## config.mk

```make
export PLATFORM = asap7
export DESIGN_NAME = regfile_writeback_scheduler
export DESIGN_NICKNAME = d
export VERILOG_FILES = /design/src/rtl/regfile_pkg.sv /design/src/rtl/wb_fifo.sv /design/src/rtl/regfile_writeback_scheduler.sv
export SDC_FILE = /design/constraint.sdc
export NUM_CORES = 1
export LEC_CHECK = 0
export ABC_AREA = 1
export BUFFER_PORTS_ARGS = -buffer_cell BUFx4_ASAP7_75t_R
export CAP_MARGIN = 15
export CORE_MARGIN = 1.5
export CORE_UTILIZATION = 65
export CORNER = BC
export DETAILED_ROUTE_END_ITERATION = 6
export PLACE_DENSITY = 0.88
export REMOVE_ABC_BUFFERS = 1
export SLEW_MARGIN = 20
export SYNTH_ARGS = -nofsm -noshare
export SYNTH_HDL_FRONTEND = slang
export SYNTH_SLANG_ARGS = --single-unit
```

## constraint.sdc

```tcl
# times in ps, capacitances in fF
create_clock -name clk -period 800 [get_ports clk]
set_input_delay 120 -clock clk [delete_from_list [all_inputs] [get_ports clk]]
set_output_delay 120 -clock clk [all_outputs]
set_load 2 [all_outputs]
```

## src/rtl/regfile_pkg.sv

```systemverilog
// Shared types for the register-file write-back path: field widths and the buffered
// write-back entry {addr, data, arrival tag}.
package regfile_pkg;

    localparam int ADDR_W   = 3;
    localparam int DATA_W   = 16;
    localparam int NUM_REGS = 8;
    // Stored tag width; the scheduler's SEQ_W is expected to match it.
    localparam int TAG_W    = 4;

    typedef struct packed {
        logic [ADDR_W-1:0] addr;
        logic [DATA_W-1:0] data;
        logic [TAG_W-1:0]  tag;
    } wb_entry_t;

endpackage

```

## src/rtl/wb_fifo.sv

```systemverilog
// Single-clock FIFO of write-back entries with a combinational head view.
// With WB_PENDING_QUERY_EN defined it also exposes every slot and its valid bit.
module wb_fifo
    import regfile_pkg::*;
#(
    parameter  int DEPTH = 4,
    localparam int PTR_W = $clog2(DEPTH),
    localparam int CNT_W = $clog2(DEPTH + 1)
) (
    input  logic                 clk,
    input  logic                 rst,
    input  logic                 push,
    input  wb_entry_t            push_entry,
    input  logic                 pop,
    output wb_entry_t            head,
    output logic                 empty,
    output logic [CNT_W-1:0]     count
`ifdef WB_PENDING_QUERY_EN
    ,
    output wb_entry_t [DEPTH-1:0] entries,
    output logic [DEPTH-1:0]     entry_valid
`endif
);

    wb_entry_t [DEPTH-1:0] mem_q, mem_d;
    logic [PTR_W-1:0]      rd_ptr_q, rd_ptr_d;
    logic [PTR_W-1:0]      wr_ptr_q, wr_ptr_d;
    logic [CNT_W-1:0]      count_q, count_d;
    logic                  full;
    logic                  do_push;
    logic                  do_pop;

    assign full  = (count_q == CNT_W'(DEPTH));
    assign empty = (count_q == '0);
    assign count = count_q;
    assign head  = empty ? '0 : mem_q[rd_ptr_q];

    always_comb begin
        mem_d    = mem_q;
        rd_ptr_d = rd_ptr_q;
        wr_ptr_d = wr_ptr_q;
        do_push  = push && !full;
        do_pop   = pop && !empty;
        if (do_push) begin
            mem_d[wr_ptr_q] = push_entry;
            wr_ptr_d        = wr_ptr_q + PTR_W'(1);
        end
        if (do_pop) begin
            rd_ptr_d = rd_ptr_q + PTR_W'(1);
        end
        // Push and pop together leave the occupancy unchanged.
        count_d = count_q + CNT_W'(do_push) - CNT_W'(do_pop);
    end

`ifdef WB_PENDING_QUERY_EN
    logic [PTR_W-1:0] offs;

    assign entries = mem_q;

    // A slot is live when its distance from the read pointer is below the count.
    always_comb begin
        entry_valid = '0;
        offs        = '0;
        for (int i = 0; i < DEPTH; i++) begin
            offs           = PTR_W'(i) - rd_ptr_q;
            entry_valid[i] = (CNT_W'(offs) < count_q);
        end
    end
`endif

    always_ff @(posedge clk) begin
        if (rst) begin
            mem_q    <= '0;
            rd_ptr_q <= '0;
            wr_ptr_q <= '0;
            count_q  <= '0;
        end else begin
            mem_q    <= mem_d;
            rd_ptr_q <= rd_ptr_d;
            wr_ptr_q <= wr_ptr_d;
            count_q  <= count_d;
        end
    end

endmodule

```

## src/rtl/regfile_writeback_scheduler.sv

```systemverilog
// Buffers unit A/B results and drives the dual-write register file in arrival order.
// Optional pending-write query port enabled by defining WB_PENDING_QUERY_EN.
module regfile_writeback_scheduler
    import regfile_pkg::*;
#(
    parameter int DEPTH = 4,
    parameter int SEQ_W = TAG_W
) (
    input  logic              clk,
    input  logic              rst,
    input  logic              a_valid,
    output logic              a_ready,
    input  logic [ADDR_W-1:0] a_addr,
    input  logic [DATA_W-1:0] a_data,
    input  logic              b_valid,
    output logic              b_ready,
    input  logic [ADDR_W-1:0] b_addr,
    input  logic [DATA_W-1:0] b_data,
    output logic              we1,
    output logic [ADDR_W-1:0] write_addr1,
    output logic [DATA_W-1:0] write_data1,
    output logic              we2,
    output logic [ADDR_W-1:0] write_addr2,
    output logic [DATA_W-1:0] write_data2,
    output logic              idle
`ifdef WB_PENDING_QUERY_EN
    ,
    input  logic [ADDR_W-1:0] query_addr,
    output logic              query_pending
`endif
);

    localparam int CNT_W = $clog2(DEPTH + 1);

    wb_entry_t        a_in, b_in, a_head, b_head;
    logic             a_empty, b_empty;
    logic [CNT_W-1:0] a_count, b_count;
    logic             push_a, push_b;
    logic             issue_a, issue_b;
    logic [SEQ_W-1:0] seq_q, seq_d;
    logic [SEQ_W-1:0] tag_diff;
    logic             b_older;

    assign a_ready = !rst && (a_count < CNT_W'(DEPTH));
    assign b_ready = !rst && (b_count < CNT_W'(DEPTH));
    assign push_a  = a_valid && a_ready;
    assign push_b  = b_valid && b_ready;
    assign idle    = (a_count == '0) && (b_count == '0);

    always_comb begin
        a_in      = '0;
        a_in.addr = a_addr;
        a_in.data = a_data;
        a_in.tag  = TAG_W'(seq_q);
        b_in      = '0;
        b_in.addr = b_addr;
        b_in.data = b_data;
        b_in.tag  = TAG_W'(seq_q);
        seq_d     = seq_q;
        if (push_a || push_b) begin
            seq_d = seq_q + SEQ_W'(1);
        end
    end

    always_ff @(posedge clk) begin
        if (rst) begin
            seq_q <= '0;
        end else begin
            seq_q <= seq_d;
        end
    end

    // B is strictly older when (tagA - tagB) mod 2^SEQ_W lies in [1, 2^(SEQ_W-1)).
    assign tag_diff = SEQ_W'(a_head.tag) - SEQ_W'(b_head.tag);
    assign b_older  = (tag_diff != '0) && !tag_diff[SEQ_W-1];

    // Equal-address writes issued together rely on port 2 winning in the file,
    // so A is only held back when B's pending write to that register is older.
    always_comb begin
        issue_b = !b_empty;
        issue_a = !a_empty && !(!b_empty && (a_head.addr == b_head.addr) && b_older);
    end

    assign we1         = issue_a && !rst;
    assign we2         = issue_b && !rst;
    assign write_addr1 = a_head.addr;
    assign write_data1 = a_head.data;
    assign write_addr2 = b_head.addr;
    assign write_data2 = b_head.data;

`ifdef WB_PENDING_QUERY_EN
    wb_entry_t [DEPTH-1:0] a_ents, b_ents;
    logic [DEPTH-1:0]      a_ent_vld, b_ent_vld;

    always_comb begin
        query_pending = 1'b0;
        if (!rst) begin
            for (int i = 0; i < DEPTH; i++) begin
                if (a_ent_vld[i] && (a_ents[i].addr == query_addr)) query_pending = 1'b1;
                if (b_ent_vld[i] && (b_ents[i].addr == query_addr)) query_pending = 1'b1;
            end
        end
    end
`endif

    wb_fifo #(.DEPTH(DEPTH)) u_fifo_a (
        .clk        (clk),
        .rst        (rst),
        .push       (push_a),
        .push_entry (a_in),
        .pop        (we1),
        .head       (a_head),
        .empty      (a_empty),
        .count      (a_count)
`ifdef WB_PENDING_QUERY_EN
        ,
        .entries    (a_ents),
        .entry_valid(a_ent_vld)
`endif
    );

    wb_fifo #(.DEPTH(DEPTH)) u_fifo_b (
        .clk        (clk),
        .rst        (rst),
        .push       (push_b),
        .push_entry (b_in),
        .pop        (we2),
        .head       (b_head),
        .empty      (b_empty),
        .count      (b_count)
`ifdef WB_PENDING_QUERY_EN
        ,
        .entries    (b_ents),
        .entry_valid(b_ent_vld)
`endif
    );

endmodule

```

# ---- Word level (Yosys, flattened, before mapping)
# Index checks and enable logic that the tools add are counted.
dict set report classes {
  add_sub_neg 10
  n_lt_le_gt_ge 8
  eq_ne 3
  n_mux 12
  reduce_logical 28
}
# cell count
set op_table {}
lappend op_table {{$bwmux W92} 2}
lappend op_table {{$mux W23} 6}
lappend op_table {{$bmux W23 S2} 2}
lappend op_table {{$demux W23 S2} 2}
lappend op_table {{$logic_and A1 B1 Y1} 17}
lappend op_table {{$lt A2 B3 Y1 const B} 4}
lappend op_table {{$add A2 B1 Y2 const B} 4}
lappend op_table {{$logic_not A1 Y1} 7}
lappend op_table {{$add A3 B1 Y3} 2}
lappend op_table {{$eq A3 B3 Y1 const B} 2}
lappend op_table {{$logic_not A3 Y1} 2}
lappend op_table {{$lt A3 B3 Y1 const B} 2}
lappend op_table {{$sub A3 B1 Y3} 2}
lappend op_table {{$add A4 B1 Y4 const B} 1}
lappend op_table {{$ge A2 B1 Y1 const B} 2}
lappend op_table {{$reduce_bool A4 Y1} 1}
lappend op_table {{$sub A4 B4 Y4} 1}
lappend op_table {{$eq A3 B3 Y1} 1}
lappend op_table {{$logic_or A1 B1 Y1} 1}
dict set report totals {
  reg_bits 202
  out_inout_bits 43
  elab_cells 92
}

# ---- Depth between registers and ports, before layout
# Gate-level depths: netlist (run 1).
dict set report depth {
  depth_word 12
  depth_mapped 18
  ltp_nobuf 16
}

# ---- Modules after synthesis
# A second synthesis (run 1) with hierarchy kept.
dict set report hier_totals {
  cells_unflattened 1201
  area_unflattened_um2 152.011
}
# mod instances cells_per_inst area_each_um2
set modules_own_cells {}
lappend modules_own_cells {{wb_fifo (u_fifo_a)} 1 646 76.560}
lappend modules_own_cells {{wb_fifo (u_fifo_b)} 1 493 68.643}
lappend modules_own_cells {regfile_writeback_scheduler 1 62 6.809}

# ---- Worst setup path after synthesis (run 1)
# No wires, ideal clock.
dict set report synth_path {
  path_type {register to output}
  from {register u_fifo_a.count_q[1], in the netlist u_fifo_a.count[1]}
  to {output we1}
  arrival_ps 202.6
  required_time_ps 680.0
  slack_ps 477.4
  stages_incl_launch_ff 12
  path_buffers 1
  path_cell_list {DFFHQNx1 -> AND3x1 -> BUFx4f -> INVx2 -> OAI21x1 -> NAND2x1 -> NAND2x2 -> INVx1 -> NAND2x1 -> AOI21x1 -> OAI21x1 -> INVx1}
}
dict set report synth_via {
  elab_chain_len 9
  elab_cells_between_ends 13
  classes_between {add/sub (1); eq/ne (1); mux (1); reduce/logical (10)}
}
# item line
set synth_rtl {}
lappend synth_rtl {{from (decl)} wb_fifo.sv:28} ;# logic [CNT_W-1:0] count_q, count_d;
lappend synth_rtl {{from (signal assigned)} wb_fifo.sv:81} ;# count_q <= count_d;
lappend synth_rtl {{$logic_not A3 Y1 *} wb_fifo.sv:34} ;# assign empty = (count_q == '0);
lappend synth_rtl {{$mux W23} wb_fifo.sv:36} ;# assign head = empty ? '0 : mem_q[rd_ptr_q];
lappend synth_rtl {{$sub A4 B4 Y4} regfile_writeback_scheduler.sv:74} ;# assign tag_diff = SEQ_W'(a_head.tag) - SEQ_W'(b_head.tag);
lappend synth_rtl {{$reduce_bool A4 Y1 / $logic_not A1 Y1 (equally long branches)} regfile_writeback_scheduler.sv:75} ;# assign b_older = (tag_diff != '0) && !tag_diff[SEQ_W-1];
lappend synth_rtl {{$logic_and A1 B1 Y1} regfile_writeback_scheduler.sv:75}
lappend synth_rtl {{$logic_and A1 B1 Y1} regfile_writeback_scheduler.sv:81} ;# issue_a = !a_empty && !(!b_empty && (a_head.addr == b_head.addr) && b_older);
lappend synth_rtl {{$logic_not A1 Y1} regfile_writeback_scheduler.sv:81}
lappend synth_rtl {{$logic_and A1 B1 Y1 *} regfile_writeback_scheduler.sv:81}
lappend synth_rtl {{$logic_and A1 B1 Y1 *} regfile_writeback_scheduler.sv:84} ;# assign we1 = issue_a && !rst;
lappend synth_rtl {{to (decl)} regfile_writeback_scheduler.sv:19} ;# output logic we1,
# Every way passes the cells marked *; elsewhere a longest branch is shown, timed or not.

# ---- Worst setup path after layout (run 1)
dict set report layout_path {
  from {register u_fifo_a.rd_ptr_q[1]}
  to {output we1}
}
dict set report layout_via {
  elab_chain_len 10
  elab_cells_between_ends 13
  classes_between {add/sub (1); eq/ne (1); mux (3); reduce/logical (8)}
}
# item line
set layout_rtl {}
lappend layout_rtl {{from (decl)} wb_fifo.sv:26} ;# logic [PTR_W-1:0] rd_ptr_q, rd_ptr_d;
lappend layout_rtl {{from (signal assigned)} wb_fifo.sv:79} ;# rd_ptr_q <= rd_ptr_d;
lappend layout_rtl {{$bmux W23 S2 *} wb_fifo.sv:36}
lappend layout_rtl {{$mux W23 (not written as such) *} wb_fifo.sv:36}
lappend layout_rtl {{$mux W23 *} wb_fifo.sv:36}
lappend layout_rtl {{$sub A4 B4 Y4} regfile_writeback_scheduler.sv:74}
lappend layout_rtl {{$reduce_bool A4 Y1 / $logic_not A1 Y1 (equally long branches)} regfile_writeback_scheduler.sv:75}
lappend layout_rtl {{$logic_and A1 B1 Y1} regfile_writeback_scheduler.sv:75}
lappend layout_rtl {{$logic_and A1 B1 Y1 *} regfile_writeback_scheduler.sv:81}
lappend layout_rtl {{$logic_not A1 Y1 *} regfile_writeback_scheduler.sv:81}
lappend layout_rtl {{$logic_and A1 B1 Y1 *} regfile_writeback_scheduler.sv:81}
lappend layout_rtl {{$logic_and A1 B1 Y1 *} regfile_writeback_scheduler.sv:84}
# Every way passes the cells marked *; elsewhere a longest branch is shown, timed or not. The select of a mux whose other input is x is not followed.

==> results of run 1 <==
-- state kept, by name, summed over array words and instances, names as in the netlist --
name	flops
u_fifo_a.wr_ptr_q	2
u_fifo_a.rd_ptr_q	2
u_fifo_a.mem_q	92
u_fifo_a.count	3
u_fifo_b.mem_q	92
u_fifo_b.rd_ptr_q	2
u_fifo_b.wr_ptr_q	2
u_fifo_b.count	3
seq_q	4
-- how the worst min path moves through the flow --
stage,slack (ps),from,depth (start not counted),to
after floorplan,34,u_fifo_a.mem_q[73],1,u_fifo_a.mem_q[73]
after global placement,35,u_fifo_b.mem_q[76],1,u_fifo_b.mem_q[76]
after detailed placement,36,u_fifo_b.mem_q[77],1,u_fifo_b.mem_q[77]
after CTS,36,u_fifo_a.mem_q[85],1,u_fifo_a.mem_q[85]
after global routing,36,u_fifo_b.mem_q[88],1,u_fifo_b.mem_q[88]
final,36,u_fifo_a.mem_q[85],1,u_fifo_a.mem_q[85]
-- worst reg2reg max path: stages (launching register included) --
cell      delay [ps]
DFFHQNx1         111
INVx4             71
NAND2x1           62
NAND2x1           13
INVx1             11
OAI21x1           11
NAND2x1           12
NAND2x1            9
NOR3x1            11
NAND2x1            9
OAI21x1           26
NOR2x2            16
OA21x2            22
FAx1              34
NOR2x1            10
-- per-layer routing --
layer  GRT usage [%]  up-vias  share of wire, %
M1                 -     4211                 -
M2             22.37     5629                37
M3             20.35      531                50
M4             1.855       97               9.5
M5             2.253        2               3.2
M6                 0        0                 0
M7                 0        -                 0
-- area by class of cell --
type	count	share of cell area (%)
multi-input combinational	757	46.48
sequential	202	36.13
timing repair buffer	98	6.243
inverter	222	6.046
tap	112	2.003
clock buffer	36	3.095
-- metrics by stage --
step | worst slack [ps] | instance area [um^2] | std cells | util (%) | hold slack (ps)
floorplan | 224.1 | 144.5 | 1181 | - | 34.30
global placement | 234.6 | 157.2 | 1387 | 67.81 | 35.23
detailed placement | 228.0 | 157.6 | 1389 | 67.98 | 35.54
CTS | 250.8 | 162.7 | 1425 | 70.15 | 35.85
global route | 226.3 | 163.0 | 1427 | 70.30 | 36.36
finish | 233.3 | 163.0 | 1427 | 70.30 | 35.86
-- cells in the mapped netlist (2+ instances only) --
library cell	number
NOR2x1	54
BUFx12f	2
BUFx6f	4
OA211x2	140
OA21x2	9
NOR3x1	2
NOR2x2	2
XOR2x1	2
BUFx2	84
AND3x1	17
BUFx3	7
XNOR2x2	3
OAI21x1	31
NAND2x1	189
INVx2	2
INVx1	218
AND2x2	9
AO21x1	178
DFFHQNx1	202
BUFx4f	5
AOI21x1	114
-- kinds of logic (layout without fill, tap and decap cells) --
group	after synthesis	count (layout)	share of synthesized area (%)
flops	202	202	38.46
compound gates	473	473	32.57
fa+ha+maj	2	2	0.2190
buf+inv	325	356	12.06
xor+xnor	6	6	0.6474
simple gates	276	276	16.04
-- where the power goes --
group          total [uW]  internal (uW)  switching (uW)
clock network         283            153             130
logic                 306            131             175
registers             432            413            18.4
total                1020            698             323
==> run summary, run 1 <==
Die Span X: 18.35 um
Placer Congestion: 0.5327
Critical path's slowest cell: DFFHQNx1
Routed Antenna Nets: 0
Yosys warning total: 1
# Post-CTS Setup Buffers: 0
M2 WL: 1005 um
Number of buffers added on ports: 84
Total GRT Usage: 9.671%
Die footprint: 336.7 um^2
Final setup skew: 5.126 ps
Mapped cell area: 153.1 um^2
Critical Path Fanout Max: 46
TritonRoute pass-1 iters: 4
Slowest Stage Delay on Critical Path: 111 ps
Endpoints failing setup: 0
Nets: 1347
Synth Register Bits: 202
M4 routed WL: 261 um
First-pass GRT wire length: 4532 um
Vias per cell: 7.337
Clk root buf: BUFx4
Setup TNS: 0 ps
FILL cells: 1221
Fmax: 1.764 GHz
CTS tree: done
Antenna Diode Count: 0
Hold bufs inserted after CTS: 0
Worst path required time: 680 ps
Mean post-synth cell area: 0.1193 um^2
Max Cap Viol: 0
Via Count: 10470
Crit path arrival time: 447 ps
Most common cell after layout, fill and taps aside: INVx1
Leakage: 0.1051 uW
Worst setup SP type: flop
Worst vdd ir: 0.002284 V
Endpoint class of the critical path: output port
Clk pin slew, worst setup/hold paths: 12 ps
Most common flop cell mapped by yosys: DFFHQNx1
Share of cells above drive strength 1: 23.19%
Leading area contributor after synthesis: DFFHQNx1
Total CTS buffers: 23
Worst min path class: flop to flop
TritonCTS Sinks: 202
CP most frequent cell: NAND2x1
GRT overflow: 0
Multi-input logic area: 75.77 um^2
Minimum clock period: 566.7 ps
Avg WL per Cell: 1.917 um
Syn Inst Count: 1284
Cell Chain, Critical Path: INVx4, NAND2x1, NAND2x1, INVx1, OAI21x1, NAND2x1, NAND2x1, NOR3x1, NAND2x1, OAI21x1, INVx1, BUFx4
Pwr per Cell Area: 6262 nW/um^2
Reg-to-reg startpoint: u_fifo_a.rd_ptr_q[1]
H-tree lvl count: 1
Post-cts resize count: 0
Max-slew headroom: 34.02%
CTS max path bufs: 3
Final hold vios: 0
Library cells used by synthesis: 31
Final Slew Violations: 0
Most frequent cells in the layout: INVx1, DFFHQNx1, NAND2x1
Largest net degree at the start of global routing: 94
Pin slew with the least headroom to its limit: 211.1 ps
Die H: 18.35 um
Post-DP HPWL: 1752 um
DRC viols: 0
Row count: 56
Setup crit start: u_fifo_a.rd_ptr_q[1]
RSZ-0062 raised after global routing: false
Number of cells on the worst reg-to-reg path: 14
CP Capture Point: we1
Kind of critical path: flop to output port
Post-synth top area share: 38.46%
Synth-to-Final Area Change: 6.445%
Fin crit share: 70.84%
Total core area: 231.9 um^2
Wire length on M3: 1381 um
Sequential Area: 58.90 um^2
Iter 0 DRT Violations: 231
Ys async rst share: 0%
Vias in the first global route: 9789
Final WL: 2736 um
Skew-Pair Late Insertion Delay: 70 ps
Power after layout: 1021 uW
Worst R2R End: u_fifo_a.count[1]
Worst path top cell family by delay: flip-flops
# IOs: 85
Sequential share of the synthesized area: 38.46%
Buffers & Inverters on Critical Path: 4
Area contributors post-synth: DFFHQNx1, NAND2x1, OA211x2
Initial cell density of the core: 66.05%
R2R setup slack: 358 ps
Levels on crit path: 12
Outcome: completed
Note: power is estimated with default switching activity, not from simulation.
==> run 2: changes to the inputs <==
- ABC_AREA: 1 -> 0
- CORE_UTILIZATION: 65 -> 61
- PLACE_DENSITY: 0.88 -> 0.84
- clock period: 800 -> 540 ps (I/O delays scaled with it)
==> run 2 against run 1 <==
Compared with the run above:
- power increased by 56%
- hold slack worse by 2.1 ps
- sequential power increased by 51%
- global-route usage down 0.76 points
- critical path depth down 5
- die area grew 0.99%
- utilization decreased by 3.3 points
- non-clock buffer count fell by 6
- first-iteration DRC count is 31% higher
- clock skew shrank 1.0 ps
- largest power group unchanged
==> run summary, run 2 <==
CTS tree: done
Number of buffers added on ports: 84
Sequential share of the synthesized area: 40.51%
Worst path required time: 459 ps
Pre-CTS WS: 138.5 ps
Leakage: 0.1053 uW
Kind of critical path: flop to output port
Endpoints failing setup: 0
Via Count: 9888
CTS max path bufs: 3
Vias in the first global route: 8689
Largest regs: u_fifo_a.mem_q (92), u_fifo_b.mem_q (92), seq_q (4)
Synth Register Bits: 202
Share of cells above drive strength 1: 46.61%
P_sw: 461.0 uW
Pin slew with the least headroom to its limit: 258.8 ps
Initial cell density of the core: 62.49%
# IOs: 85
RSZ-0062 raised after global routing: false
M4 routed WL: 238 um
H-tree lvl count: 1
Final Slew Violations: 0
Total core area: 232.7 um^2
Setup TNS: 0 ps
Clk pin slew, worst setup/hold paths: 12 ps
Final WL: 2614 um
Library cells used by synthesis: 33
Critical path's slowest cell: NAND2x1
Yosys warning total: 1
Core Util, Final: 67.03%
Combinational Power Share: 30.9%
Total CTS buffers: 23
TritonCTS Sinks: 202
Area contributors post-synth: DFFHQNx1, OA211x2, NAND2x1
TritonRoute pass-1 iters: 6
Fin crit share: 84.76%
Final hold vios: 0
GRT overflow: 0
Crit path arrival time: 377 ps
Row count: 56
Antenna Diode Count: 0
Critical Path Fanout Max: 23
Post-DP HPWL: 1580 um
Avg WL per Cell: 2.068 um
Total GRT Usage: 8.912%
Post-synth top area share: 40.51%
Die footprint: 340.0 um^2
Most common flop cell mapped by yosys: DFFHQNx1
Leading area contributor after synthesis: DFFHQNx1
Worst setup SP type: flop
First-pass GRT wire length: 4206 um
Syn Inst Count: 1121
Buffers & Inverters on Critical Path: 1
DRC viols: 0
M2 WL: 1048 um
Fmax: 2.185 GHz
Ys async rst share: 0%
Mapped cell area: 145.4 um^2
Placer Congestion: 0.5396
Endpoint class of the critical path: output port
Most frequent cells in the layout: OA211x2, NAND2x1, DFFHQNx1
Switching Fraction: 28.99%
Post-cts resize count: 0
Internal power: 1129 uW
Final hold slack: 33.73 ps
Synth-to-Final Area Change: 7.259%
Max Cap Viol: 0
Cell Chain, Critical Path: AND2x2, NAND2x1, OA21x2, XNOR2x2, AOI211x1, OA211x2, BUFx4
Worst min path class: input port to flop
Largest net degree at the start of global routing: 111
Skew-Pair Late Insertion Delay: 69 ps
Worst vdd ir: 0.005294 V
Minimum clock period: 457.7 ps
Library cell with the highest instance count after synthesis: OA211x2
Wire length on M3: 1239 um
Routed Antenna Nets: 0
Mean post-synth cell area: 0.1297 um^2
Sequential share of power: 41.0%
Most common cell after layout, fill and taps aside: OA211x2
# Post-CTS Setup Buffers: 0
Setup slack after layout: 82.28 ps
Slowest Stage Delay on Critical Path: 59 ps
Clk root buf: BUFx4
Pwr per Cell Area: 10200 nW/um^2
Hold bufs inserted after CTS: 0
Worst path top cell family by delay: compound AO/OA/AOI/OAI gates
Iter 0 DRT Violations: 302
DR top layer: M5
Die H: 18.44 um
Die Span X: 18.44 um
Nets: 1183
Max-slew headroom: 19.11%
Commonest cells post-synth: OA211x2, NAND2x1, DFFHQNx1
Vias per cell: 7.823
Final setup skew: 4.096 ps
Share of power burned in the clock network: 28.2%
Outcome: completed
==> run 2: logic make-up (layout without fill, tap and decap cells) <==
logic type      Yosys count  after routing  share of synthesized area [%]
xor+xnor                  6              6                         0.6617
buf+inv                 199            230                          8.251
simple gates            359            359                          21.89
fa+ha+maj                 2              2                         0.2306
compound gates          353            353                          28.46
flops                   202            202                          40.51
==> run 2: worst reg2reg max path, delay by kind of cell, from the launching register on <==
family	cells	stage delay [ps]
AOI/OAI and AO/OA	4	167
and+or+nand+nor	4	50
buffers and inverters	1	45
adders and majority gates	2	43
DFF	1	39
==> run 2: worst paths after layout <==
check / from / endpoint / slack, ps / cells past startpoint
max: u_fifo_a.count[0] / we1 / 82 / 7
min: rst / u_fifo_b.wr_ptr_q[0] / 34 / 2
max reg2reg: u_fifo_a.rd_ptr_q[1] / u_fifo_a.count[2] / 185 / 11
min reg2reg: seq_q[2] / seq_q[2] / 49 / 2
==> run 2: power groups by stage <==
stage,Sequential (uW),Combinational [uW],Clock (uW)
after floorplan,695,390,0
after global placement,668,483,0
after detailed placement,669,487,0
after CTS,651,488,450
after global routing,653,512,467
final,651,491,448
==> run 2: final cells by class <==
type                            count  area [um^2]
Tap cell                          112        3.266
Inverter                          101        4.461
Clock inverter                      1      0.07290
Multi-Input combinational cell    720        74.52
Fill cell                        1236        76.72
Clock buffer                       36        5.453
Sequential cell                   202        58.93
Timing Repair Buffer               92        9.273
==> run 2: through the flow <==
step           total power (uW)  cells  instance area (um^2)
2_1_floorplan              1085   1023                 137.9
3_3_place_gp               1151   1227                 150.5
3_5_place_dp               1156   1227                 150.5
4_1_cts                    1590   1264                 156.0
5_1_grt                    1632   1264                 156.0
6_report                   1590   1264                 156.0
==> run 2: routing by layer <==
layer	up-vias	global-route usage, %
M1	3893	-
M2	5338	22.68
M3	567	17.17
M4	90	1.455
M5	0	2.213
M6	0	0
M7	-	0
==> run 3: changes to the inputs <==
- CORE_UTILIZATION: 61 -> 55
- PLACE_DENSITY: 0.84 -> 0.8
- clock period: 540 -> 420 ps (I/O delays scaled with it)
==> run 3 against run 2 <==
Compared with the run above:
- cell count increased by 1.1%
- count of clock-buffer cells in the layout rose by 4
- the flow now finishes with violations (slew limit)
- hold slack worse by 19 ps
- worst setup slack worse by 69 ps
- sequential cell count did not move
- non-clock buffer count rose by 5
- clock skew is 1.4 ps higher
- via count barely moved
- die area rose by 9.1%
- wire length is 2.3% higher
- combinational power is 32% higher
- largest cell class unchanged
- highest routed layer unchanged
- power increased by 28%
==> run summary, run 3 (synthesis gave the netlist of run 2 again) <==
Outcome: finished with violations
Failing checks: slew limit
Largest regs: u_fifo_a.mem_q (92), u_fifo_b.mem_q (92), seq_q (4)
Skew-Pair Late Insertion Delay: 71 ps
CP most frequent cell: BUFx4
M4 routed WL: 198 um
Minimum clock period: 406.5 ps
First-pass GRT wire length: 4329 um
CTS max path bufs: 3
Power after layout: 2041 uW
Pwr per Cell Area: 13000 nW/um^2
Setup slack after layout: 13.52 ps
Placer Congestion: 0.5403
Pin slew with the least headroom to its limit: 447.8 ps
RSZ-0062 raised after global routing: false
Avg WL per Cell: 2.092 um
# IOs: 85
TritonRoute pass-1 iters: 4
Row count: 59
Switching Fraction: 29.38%
Number of buffers added on ports: 84
Wire length on M3: 1262 um
Vias in the first global route: 8967
Clk root buf: BUFx4
Routed Antenna Nets: 0
Sequential share of power: 40.8%
Leakage: 0.1066 uW
Total CTS buffers: 24
H-tree lvl count: 1
Share of cells above drive strength 1: 47.07%
Worst setup SP type: input port
Most common cell after layout, fill and taps aside: OA211x2
Core Util, Final: 60.83%
Crit path arrival time: 343 ps
Initial cell density of the core: 56.35%
DRC viols: 0
Final WL: 2674 um
Worst vdd ir: 0.006318 V
Worst path required time: 357 ps
Kind of critical path: input port to output port
Largest net degree at the start of global routing: 201
Final hold vios: 0
Die footprint: 370.9 um^2
Critical Path Fanout Max: 200
Fin crit share: 96.78%
P_sw: 599.6 uW
Total core area: 258.1 um^2
Die H: 19.26 um
Via Count: 9896
Worst min path class: input port to flop
M2 WL: 1118 um
Synth-to-Final Area Change: 7.951%
Max Cap Viol: 0
Endpoint class of the critical path: output port
Cell Chain, Critical Path: BUFx4, INVx2, BUFx6f, AND2x2, BUFx4
Final Slew Violations: 156
TritonCTS Sinks: 202
Antenna Diode Count: 0
Setup TNS: 0 ps
Fmax: 2.460 GHz
Total GRT Usage: 8.489%
Endpoints failing setup: 0
Critical path's slowest cell: AND2x2
Vias per cell: 7.743
Slowest Stage Delay on Critical Path: 62 ps
Hold bufs inserted after CTS: 0
Max-slew headroom: -39.95%
CTS tree: done
Iter 0 DRT Violations: 363
GRT overflow: 0
Combinational Power Share: 31.7%
Share of power burned in the clock network: 27.5%
Clk pin slew, worst setup/hold paths: 12 ps
Nets: 1189
Die Span X: 19.26 um
Pre-CTS WS: 65.07 ps
Final setup skew: 5.452 ps
Most frequent cells in the layout: OA211x2, NAND2x1, DFFHQNx1
Post-DP HPWL: 1590 um
Internal power: 1441 uW
-- run 3: cell count changes in the layout (fill, tap and decap cells not counted), sizes merged --
cell / change
INV: -1
BUF: +9
-- run 3: area by class of cell --
type	instances	area, um^2
timing repair buffer	97	10.12
multi-input combinational	720	74.55
tap	118	3.441
clock buffer	40	5.424
fill	1321	101.1
sequential	202	58.98
inverter	101	4.476
-- run 3: per-stage QoR --
stage	instance area [um^2]	instances	hold slack, ps
after floorplan	137.9	1023	46.18
after global placement	151.1	1236	47.32
after detailed placement	151.1	1236	47.91
after CTS	156.8	1278	11.74
after global routing	157.0	1278	10.11
final	157.0	1278	14.49
-- run 3: path summary, 6_finish.rpt --
path / cells after the start / to / slack, ps / start
setup / recovery: 5 / b_ready / 14 / rst
hold / removal: 2 / u_fifo_a.wr_ptr_q[0] / 14 / rst
setup reg to reg: 10 / u_fifo_a.count[1] / 100 / u_fifo_a.rd_ptr_q[0]
hold reg to reg: 2 / seq_q[2] / 48 / seq_q[2]
-- run 3: repair_timing --
item | 4_1_cts | 5_1_grt
gates resized for setup | 2 | 5
setup buffers | 2 | 0
pin swaps | 0 | 1
setup endpoints to repair | 1 | 4
-- run 3: critical path: cells and delay by family --
kind,cells,cell delay [ps]
and+or+nand+nor,1,62
buffers and inverters,4,77
-- run 3: power by group through the flow --
stage / registers, uW / clock network (uW) / logic [uW]
after floorplan: 893 / 0 / 502
after global placement: 859 / 0 / 627
after detailed placement: 859 / 0 / 633
after CTS: 832 / 567 / 644
after global routing: 835 / 589 / 674
final: 832 / 562 / 647
-- run 3: layer usage --
layer	vias to the layer above	track usage, %	share of wire (%)
M3	481	16.44	47
M1	3907	-	-
M4	91	1.427	7.4
M2	5417	21.47	42
M7	-	0	0
M6	0	0	0
M5	0	2.066	3.5
